--- src/rtl/uart_pkg.sv ---
// Shared definitions for the UART transmit path: FSM encoding, parity
// selectors and the per-bit tick count derived from CTRL.BAUD.
package uart_pkg;

  typedef enum logic [2:0] {
    ST_IDLE,
    ST_START,
    ST_DATA,
    ST_PARITY,
    ST_STOP
  } tx_state_e;

  localparam int PARITY_NONE = 0;
  localparam int PARITY_EVEN = 1;
  localparam int PARITY_ODD  = 2;

  // BAUD=3 is the fastest rate; each step down doubles the bit length.
  function automatic int bit_ticks(input int base_div, input logic [1:0] baud);
    return base_div << (2'd3 - baud);
  endfunction

endpackage

--- src/rtl/uart_tx_fifo.sv ---
// Synchronous TX byte FIFO. Pointers carry an extra wrap bit so full and
// empty fall straight out of the registered pointers.
module uart_tx_fifo #(
  parameter int DEPTH = 8,
  parameter int WIDTH = 8
) (
  input  logic             clk,
  input  logic             rst,
  input  logic             push,
  input  logic [WIDTH-1:0] wdata,
  input  logic             pop,
  output logic [WIDTH-1:0] rdata,
  output logic             full,
  output logic             empty
);

  localparam int AW = $clog2(DEPTH);

  logic [AW:0]      wptr, rptr;
  logic [WIDTH-1:0] mem [DEPTH];

  assign full  = (wptr[AW] != rptr[AW]) && (wptr[AW-1:0] == rptr[AW-1:0]);
  assign empty = (wptr == rptr);
  assign rdata = mem[rptr[AW-1:0]];

  // Pointer update; a push into a full FIFO is refused even if a pop lands the same cycle.
  always_ff @(posedge clk or negedge rst) begin
    if (!rst) begin
      wptr <= '0;
      rptr <= '0;
    end else begin
      if (push && !full) wptr <= wptr + 1'b1;
      if (pop && !empty) rptr <= rptr + 1'b1;
    end
  end

  // Storage write; contents need no reset since empty gates every read.
  always_ff @(posedge clk) begin
    if (push && !full) mem[wptr[AW-1:0]] <= wdata;
  end

endmodule

--- src/rtl/uart_tx_ctrl.sv ---
// UART transmit sequencer: buffers CSR-pushed bytes and serialises them as
// start / 8 data LSB-first / optional parity / stop at the latched bit rate.
module uart_tx_ctrl #(
  parameter int FIFO_DEPTH = 8,
  parameter int BASE_DIV   = 16,
  parameter int PARITY     = 0
) (
  input  logic       clk,
  input  logic       rst,
  input  logic       fifo_wen,
  input  logic [7:0] fifo_wdata,
  output logic       fifo_wready,
  input  logic [1:0] baud,
  input  logic       txen,
  input  logic       txst,
  input  logic       lp_en,
  input  logic [7:0] lp_div,
  output logic       busy_en,
  output logic       busy,
  output logic       txf,
  output logic       tx_set,
  output logic       tx
);
  import uart_pkg::*;

  // Wide enough to hold the slowest bit length, BASE_DIV << 3.
  localparam int CW = $clog2(BASE_DIV * 8) + 1;

  tx_state_e   state, state_nxt;
  logic        full, empty, pop;
  logic [7:0]  rdata, shift;
  logic        par_bit;
  logic [2:0]  bit_cnt;
  logic [CW-1:0] bt_l, tick_cnt;
  logic        lp_en_l;
  logic [7:0]  lp_div_l, pre;
  logic        armed;
  logic        tick, bit_end, can_start, stop_end, tx_nxt;

  uart_tx_fifo #(.DEPTH(FIFO_DEPTH), .WIDTH(8)) u_fifo (
    .clk   (clk),
    .rst   (rst),
    .push  (fifo_wen),
    .wdata (fifo_wdata),
    .pop   (pop),
    .rdata (rdata),
    .full  (full),
    .empty (empty)
  );

  assign fifo_wready = !full;
  assign txf         = full;

  assign tick      = !lp_en_l || (pre == lp_div_l);
  assign bit_end   = tick && (tick_cnt == bt_l - 1'b1);
  assign can_start = armed && txen && !empty;

  // State register.
  always_ff @(posedge clk or negedge rst) begin
    if (!rst) state <= ST_IDLE;
    else      state <= state_nxt;
  end

  // Next state, next line level and pop strobe; a pop always opens a frame.
  always_comb begin
    state_nxt = state;
    tx_nxt    = tx;
    pop       = 1'b0;
    stop_end  = 1'b0;
    case (state)
      ST_IDLE: if (can_start) begin
        state_nxt = ST_START;
        tx_nxt    = 1'b0;
        pop       = 1'b1;
      end
      ST_START: if (bit_end) begin
        state_nxt = ST_DATA;
        tx_nxt    = shift[0];
      end
      ST_DATA: if (bit_end) begin
        if (bit_cnt != 3'd7) begin
          tx_nxt = shift[1];
        end else if (PARITY != PARITY_NONE) begin
          state_nxt = ST_PARITY;
          tx_nxt    = par_bit;
        end else begin
          state_nxt = ST_STOP;
          tx_nxt    = 1'b1;
        end
      end
      ST_PARITY: if (bit_end) begin
        state_nxt = ST_STOP;
        tx_nxt    = 1'b1;
      end
      ST_STOP: if (bit_end) begin
        stop_end = 1'b1;
        if (can_start) begin
          state_nxt = ST_START;
          tx_nxt    = 1'b0;
          pop       = 1'b1;
        end else begin
          state_nxt = ST_IDLE;
          tx_nxt    = 1'b1;
        end
      end
      default: begin
        state_nxt = ST_IDLE;
        tx_nxt    = 1'b1;
      end
    endcase
  end

  // Datapath: frame config latch, shifter, prescaler/tick counter, status flags.
  always_ff @(posedge clk or negedge rst) begin
    if (!rst) begin
      tx       <= 1'b1;
      busy     <= 1'b0;
      busy_en  <= 1'b0;
      tx_set   <= 1'b0;
      armed    <= 1'b0;
      shift    <= '0;
      par_bit  <= 1'b0;
      bit_cnt  <= '0;
      bt_l     <= '0;
      tick_cnt <= '0;
      lp_en_l  <= 1'b0;
      lp_div_l <= '0;
      pre      <= '0;
    end else begin
      tx <= tx_nxt;

      if (pop) begin
        shift    <= rdata;
        par_bit  <= (PARITY == PARITY_ODD) ? ~^rdata : ^rdata;
        bit_cnt  <= '0;
        bt_l     <= CW'(bit_ticks(BASE_DIV, baud));
        lp_en_l  <= lp_en;
        lp_div_l <= lp_div;
      end else if (state == ST_DATA && bit_end) begin
        shift   <= shift >> 1;
        bit_cnt <= bit_cnt + 1'b1;
      end

      // Prescaler restarts at every frame so bit edges stay aligned to START.
      if (pop || tick) pre <= '0;
      else             pre <= pre + 1'b1;

      if (pop || bit_end)                tick_cnt <= '0;
      else if (tick && state != ST_IDLE) tick_cnt <= tick_cnt + 1'b1;

      busy    <= (state_nxt != ST_IDLE);
      busy_en <= ((state_nxt != ST_IDLE) != busy);
      tx_set  <= stop_end && empty;

      // txen low dominates; a drained return to IDLE disarms before txst can re-arm.
      if (!txen)                                        armed <= 1'b0;
      else if (stop_end && state_nxt == ST_IDLE && empty) armed <= 1'b0;
      else if (txst)                                    armed <= 1'b1;
    end
  end

endmodule
--- config.mk ---
export PLATFORM = asap7
export DESIGN_NAME = uart_tx_ctrl
export DESIGN_NICKNAME = d
export VERILOG_FILES = /design/src/rtl/uart_pkg.sv /design/src/rtl/uart_tx_fifo.sv /design/src/rtl/uart_tx_ctrl.sv
export SDC_FILE = /design/constraint.sdc
export NUM_CORES = 1
export LEC_CHECK = 0
export BUFFER_PORTS_ARGS = -buffer_cell BUFx2_ASAP7_75t_R
export CAP_MARGIN = 5
export CORE_MARGIN = 1
export CORE_UTILIZATION = 60
export CORNER = TC
export CTS_BUF_LIST = BUFx8_ASAP7_75t_R
export DETAILED_ROUTE_END_ITERATION = 8
export HOLD_SLACK_MARGIN = 5.0
export PLACE_DENSITY_LB_ADDON = 0.3
export SYNTH_ARGS = -nofsm -noshare
export SYNTH_HDL_FRONTEND = slang
export SYNTH_SLANG_ARGS = --single-unit
--- constraint.sdc ---
# times in ps, capacitances in fF
create_clock -name clk -period 600 [get_ports clk]
set_input_delay 60 -clock clk [delete_from_list [all_inputs] [get_ports clk]]
set_output_delay 60 -clock clk [all_outputs]
set_load 2 [all_outputs]
==> results_dict.tcl, run 1 <==
set metrics [dict create \
    outcome "finished, final reports clean" \
    worstPathRequired_ps 642 \
    finalSetupTns_ps 0 \
    yosys.area.top_type "DFFASRHQNx1" \
    core_sq_um 148.9 \
    yosysWarnings 1 \
    start_util 0.6083 \
    fin_crit_sh 0.7390 \
    syn_area_sq_um 90.60 \
    hp-class "in -> async" \
    crit_fanout 27 \
    ant_nets 0 \
    grt.total_usage 0.09221 \
    clockBufferDepth 2 \
    cts_setup_buffers 0 \
    design.die.area_sq_um 204.1 \
    clk_pin_slew_ps 15 \
    holdBufCountCts 0 \
    ys_seq_elements 120 \
    routed_via_density 7.000 \
    worst_pin_slew_ps 194.6 \
    rows 45 \
    crit_end "u_fifo.rptr[0]" \
    yosysMostFrequentCell "NAND2x1" \
    setup_viol 0 \
    routedWlPerCell_um 1.853 \
    synth-seq-area-share 0.4403 \
    finalNetCount 728 \
    cts.sinks 120 \
    finClkSkew_ps 5.614 \
    rsz0062_at_grt "no" \
    max_freq_ghz 2.255 \
    yosys-top-cells-area "DFFASRHQNx1 23%, DFFHQNx1 21%, NAND2x1 10%, OA21x2 7.5%, OA211x2 4.0%" \
    vdd_drop_max_uv 2297 \
    ys_types 37 \
    max-cap-violations 0 \
    grt_pass1_vias 5330 \
    post_dp_cell_area_sq_um 93.71 \
    synth_top_area_frac 0.2343 \
    drc 0 \
    clock-root-buffer "BUFx8" \
    h-tree-depth 4 \
    period_needed_ps 443.4 \
    p_per_area_mw_per_mm2 8329 \
    cts_buffers 17 \
    synthTopCellsByCount "106 x NAND2x1, 67 x OA21x2, 66 x INVx1" \
    hold_viol 0 \
    crit_start "pre[0]" \
    io_buffers 29 \
    r2r_end "u_fifo.rptr[0]" \
    synthArstFlopShare 0.4667 \
    ys.flop_type "DFFHQNx1" \
    vias 5649 \
    synth_cells 638 \
    nFillCells 745 \
    hpwl_mm 1.026 \
    clk_latency_ps 64 \
    drive_gt1_frac 0.3040 \
    worstPathArrival_ps 485 \
    instances_no_fill 807 \
    grt_pass1_wl_mm 2.462 \
    io_pins 30 \
    end_kind "flip-flop" \
    grt_max_degree 62 \
    dp_cells 775 \
    cts_resized 0 \
    tritoncts "built" \
    die_y_um 14.29 \
    syn_to_final_growth_pct 8.030 \
    syn_area_per_cell_sq_um 0.1420 \
    die_x_um 14.29 \
    dr.pass1.iters 4 \
    slew_viol_final 0 \
    path_class "reg -> reg" \
    relSlewSlack 0.3918 \
    start_kind "flip-flop" \
    gp_congestion 0.5397 \
    finalWirelength_mm 1.495 \
    stdcell_area_sq_um 97.88 \
    p_leak_nw 78.50 \
    drt_iter0_markers 97 \
    insertedDiodeCount 0 \
    ff2ff_setup_slack_ps 157 \
    rr_worst_depth 6 \
    r2r-start "pre[0]" \
    grt_overflow 0 \
]
==> routing by layer <==
metal,wire (um),up-vias,global-route usage
M6,0,0,0
M2,570,3142,0.1995
M3,790,255,0.1961
M4,109,26,0.03002
M7,0,-,0
M5,25,0,0.02192
M1,-,2226,-
==> state kept, by name, indices dropped and copies added (netlist names), 3 cells and up <==
| name | count |
|---|---|
| tick_cnt | 8 |
| pre | 8 |
| bit_cnt | 3 |
| state | 3 |
| u_fifo.rptr | 4 |
| bt_l | 4 |
| shift | 8 |
| lp_div_l | 8 |
| u_fifo.mem | 64 |
| u_fifo.wptr | 4 |
==> logic make-up after synthesis <==
kind of cell	share of synthesized area
xor gates and xnor gates	0.05375
buffers and inverters	0.08030
and+or+nand+nor	0.2396
AOI/OAI and AO/OA	0.1855
other	0.0004828
DFF	0.4403
==> cells in the final DEF (no fill, tap or decap), drive strengths merged, types with 19 or more instances in the layout <==
master / synthesis / routed
NAND2: 106 / 106
XNOR2: 19 / 19
OR3: 27 / 27
OA211: 31 / 31
AND3: 25 / 25
AND4: 19 / 19
AO21: 27 / 27
DFFASRHQN: 56 / 56
OA21: 67 / 67
DFFHQN: 64 / 64
BUF: 41 / 52
INV: 66 / 79
TIEHI: 1 / 56
==> final cells by class <==
cell class                 instances  area [sq um]  share of cell area
timing repair buffer              33         2.464             0.02518
sequential                       120         39.89              0.4076
clock buffer                      19         3.324             0.03396
clock inverter                    13        0.8456            0.008640
inverter                          66         2.887             0.02950
tap                               90         2.624             0.02681
multi-input combinational        410         43.39              0.4433
tie                               56         2.449             0.02503
==> stage by stage <==
step                      power [mW]  hold WS, ps    util  setup slack, ps
after CTS                     0.8178        8.795  0.6572            161.5
after floorplan               0.6107        33.33       -            281.5
after global routing          0.8417        7.223  0.6572            148.1
final                         0.8152        8.452  0.6572            156.6
after detailed placement      0.6143        64.19  0.6292            163.9
after global placement        0.6096        64.20  0.6292            172.7
==> worst min-delay path by stage <==
stage	from	end	slack (ps)	cells after the start
floorplan	rst	tx	33	0
global placement	u_fifo.mem[0][6]	u_fifo.mem[0][6]	64	2
detailed placement	u_fifo.mem[5][6]	u_fifo.mem[5][6]	64	2
CTS	rst	lp_div_l[5]	9	1
global route	rst	lp_div_l[6]	7	1
finish	rst	lp_div_l[5]	8	1
==> worst max-delay path, cell delays in order, from the launching register on <==
cell and delay [ps]:
DFFASRHQNx1 75, XNOR2x2 44, AND4x1 20, AO21x1 49, AO31x2 62, NAND2x1 112
XNOR2x2 53
==> power by group <==
part	leakage, nW	internal, mW	switching [mW]
combinational	49.9	0.139	0.0995
clock	5.35	0.113	0.0925
sequential	23.3	0.316	0.0556
Note: power is estimated with default switching activity, not from simulation.
==> inputs of run 2 (changes only) <==
--- a/config.mk
+++ b/config.mk
@@ -5,10 +5,11 @@
 export SDC_FILE = /design/constraint.sdc
 export NUM_CORES = 1
 export LEC_CHECK = 0
+export ABC_AREA = 1
 export BUFFER_PORTS_ARGS = -buffer_cell BUFx2_ASAP7_75t_R
 export CAP_MARGIN = 5
 export CORE_MARGIN = 1
-export CORE_UTILIZATION = 60
+export CORE_UTILIZATION = 57
 export CORNER = TC
 export CTS_BUF_LIST = BUFx8_ASAP7_75t_R
 export DETAILED_ROUTE_END_ITERATION = 8
==> constraint.sdc (replaced) <==
# times in ps, capacitances in fF
create_clock -name clk -period 380 [get_ports clk]
set_input_delay 38 -clock clk [delete_from_list [all_inputs] [get_ports clk]]
set_output_delay 38 -clock clk [all_outputs]
set_load 2 [all_outputs]
==> run 2 against run 1 <==
Non-clock buffer count is 30 higher. Critical path type unchanged. Synthesized cell count increased by 6.0%. Worst setup slack worse by 140 ps. Largest cell class unchanged. Power grew 130%. Via count increased by 5.8%.
==> results_dict.tcl, run 2 <==
set metrics [dict create \
    outcome "finished, final reports clean" \
    period_needed_ps 365.5 \
    wl_m3_um 859 \
    hold_viol 0 \
    swShare 0.3688 \
    synth_top_area_frac 0.2330 \
    pre_cts_slack_ps 26.95 \
    clk_pin_slew_ps 16 \
    grt-busiest-layer "M3" \
    die_y_um 14.64 \
    total_power_mw 1.904 \
    gp_congestion 0.5716 \
    grt_pass1_wl_mm 2.652 \
    largest_reg_flops 64 \
    vias 5975 \
    multi_input_area_sq_um 42.33 \
    worstPathArrival_ps 407 \
    yosys.area.top_type "DFFASRHQNx1" \
    drc 0 \
    die_x_um 14.64 \
    use_m4 0.03052 \
    fin_ws_ps 14.49 \
    max_freq_ghz 2.736 \
    wl_m2_um 569 \
    grt_max_degree 42 \
    cts_setup_buffers 0 \
    finalSetupTns_ps 0 \
    clk_latency_ps 63 \
    drt_iter0_markers 116 \
    p_switching_mw 0.7021 \
    p_leak_nw 75.78 \
    fin_util 0.6525 \
    m3_usage 0.2111 \
    synth_cells 676 \
    crit_fanout 14 \
    h-tree-depth 4 \
    globalRoutem2Util 0.2064 \
    ys_seq_elements 120 \
    max-cap-violations 0 \
    vdd_drop_max_uv 5354 \
    layout_common_cells "114 x INVx1, 96 x NOR2x1, 77 x AO21x1, 64 x DFFHQNx1" \
    io_pins 30 \
    synth-seq-area-share 0.4378 \
    start_util 0.5831 \
    pwr-share-seq 0.378 \
    yosysWarnings 1 \
    clockBufferDepth 2 \
    finalWirelength_mm 1.604 \
    yosys-top-cells-area "DFFASRHQNx1 23%, DFFHQNx1 20%, NOR2x1 9.2%, AO21x1 7.4%, INVx1 5.3%" \
    path_class "reg -> reg" \
    cp_cell_sequence "XNOR2x2 -> AND4x1 -> OR4x1 -> NOR2x2 -> INVx3 -> OR3x1 -> BUFx2 -> OAI21x1" \
    ys_types 42 \
    yosysMostFrequentCell "INVx1" \
    grt.total_usage 0.09710 \
    ys.flop_type "DFFHQNx1" \
    tritoncts "built" \
    routed_via_density 6.721 \
    worst_pin_slew_ps 189.7 \
    end_kind "flip-flop" \
    rows 46 \
    rsz0062_at_grt "no" \
    p_int_mw 1.202 \
    clock-root-buffer "BUFx8" \
    nFillCells 800 \
    seqCellArea_sq_um 39.89 \
    m4_length_um 146 \
    worstPathRequired_ps 421 \
    dr.pass1.iters 4 \
    drive_gt1_frac 0.2371 \
    fin_crit_sh 0.9619 \
    start_kind "flip-flop" \
    synthArstFlopShare 0.4667 \
    routedWlPerCell_um 1.804 \
    synthTopCellsByCount "111 x INVx1, 96 x NOR2x1, 77 x AO21x1" \
    syn_area_per_cell_sq_um 0.1348 \
    syn_to_final_growth_pct 11.90 \
    clkPwrFrac 0.174 \
    crit_path_max_incr_delay_ps 68 \
    hpwl_mm 1.114 \
    finalNetCount 808 \
    design.die.area_sq_um 214.4 \
    core_sq_um 156.3 \
    insertedDiodeCount 0 \
    final_common_cell "INVx1" \
    cts.sinks 120 \
    p_per_area_mw_per_mm2 18670 \
    grt_overflow 0 \
    slew_viol_final 0 \
    combPwrFrac 0.448 \
    setup_viol 0 \
    io_buffers 29 \
    cts_resized 0 \
    holdBufCountCts 14 \
    hp-class "in -> async" \
    grt_pass1_vias 5763 \
    cts_buffers 17 \
    ant_nets 0 \
    syn_area_sq_um 91.13 \
    crit_slowest_cell "DFFASRHQNx1" \
    relSlewSlack 0.4071 \
    finClkSkew_ps 4.428 \
]
run 2: cell count changes after synthesis, moves of 17 or more:
cell | previous run | this run
OA21x2 | 67 | 32
NOR2x1 | 5 | 96
INVx1 | 66 | 111
OA211x2 | 31 | 0
NAND2x1 | 106 | 32
AND4x1 | 18 | 1
AO21x1 | 26 | 77
run 2: final timing paths:
| check | start | to | slack [ps] | cells after the start |
|---|---|---|---|---|
| max in group asynchronous | rst | tx | 281 | 1 |
| max reg2reg | u_fifo.wptr[3] | bt_l[7] | 14 | 8 |
| min | rst | pre[5] | 6 | 1 |
| max | u_fifo.wptr[3] | bt_l[7] | 14 | 8 |
| min reg2reg | bit_cnt[2] | bit_cnt[2] | 57 | 1 |
| min in group clk | lp_div[6] | lp_div_l[6] | 14 | 3 |
run 2: kinds of logic after synthesis:
kind of cell / Yosys count / share of synthesized area
compound gates: 173 / 0.2021
xor+xnor: 25 / 0.04544
other cells: 1 / 0.0004800
flops: 120 / 0.4378
simple gates: 209 / 0.2170
buf+inv: 148 / 0.09728
run 2: area by class of cell:
| type | count | area share |
|---|---|---|
| flip-flops and latches | 120 | 0.3912 |
| well taps | 92 | 0.02631 |
| repair buffers | 63 | 0.04904 |
| multi-input cells | 407 | 0.4151 |
| tie cells | 56 | 0.02402 |
| clock buffers | 18 | 0.03088 |
| clock inverters | 14 | 0.01029 |
| inverters | 119 | 0.05319 |
run 2: per-layer routing:
metal | share of wire | up-vias
M5 | 0.019 | 0
M1 | - | 2322
M3 | 0.54 | 327
M7 | 0 | -
M4 | 0.091 | 38
M2 | 0.35 | 3288
M6 | 0 | 0
run 2: critical path: cells and delay by family, from the launching register on:
kind,cells,cell delay [ps]
AO/OA/AOI/OAI,1,7
XOR/XNOR,1,46
buffers and inverters,2,56
flip-flops,1,68
AND/OR/NAND/NOR,4,163
run 2: power groups by stage:
stage          Clock, mW  Sequential (mW)  Combinational [mW]
2_1_floorplan          0            0.723               0.759
6_report           0.330            0.720               0.854
4_1_cts            0.332            0.720               0.852
3_5_place_dp           0            0.730               0.845
3_3_place_gp           0            0.728               0.831
5_1_grt            0.345            0.728               0.894
run 2: per-stage QoR:
step | area, sq um | std cells | hold slack, ps
final | 102.0 | 889 | 6.295
after global routing | 102.0 | 889 | 9.083
after CTS | 102.0 | 889 | 9.905
after detailed placement | 96.75 | 843 | 57.88
after global placement | 96.75 | 843 | 57.06
after floorplan | 93.53 | 731 | 11.33
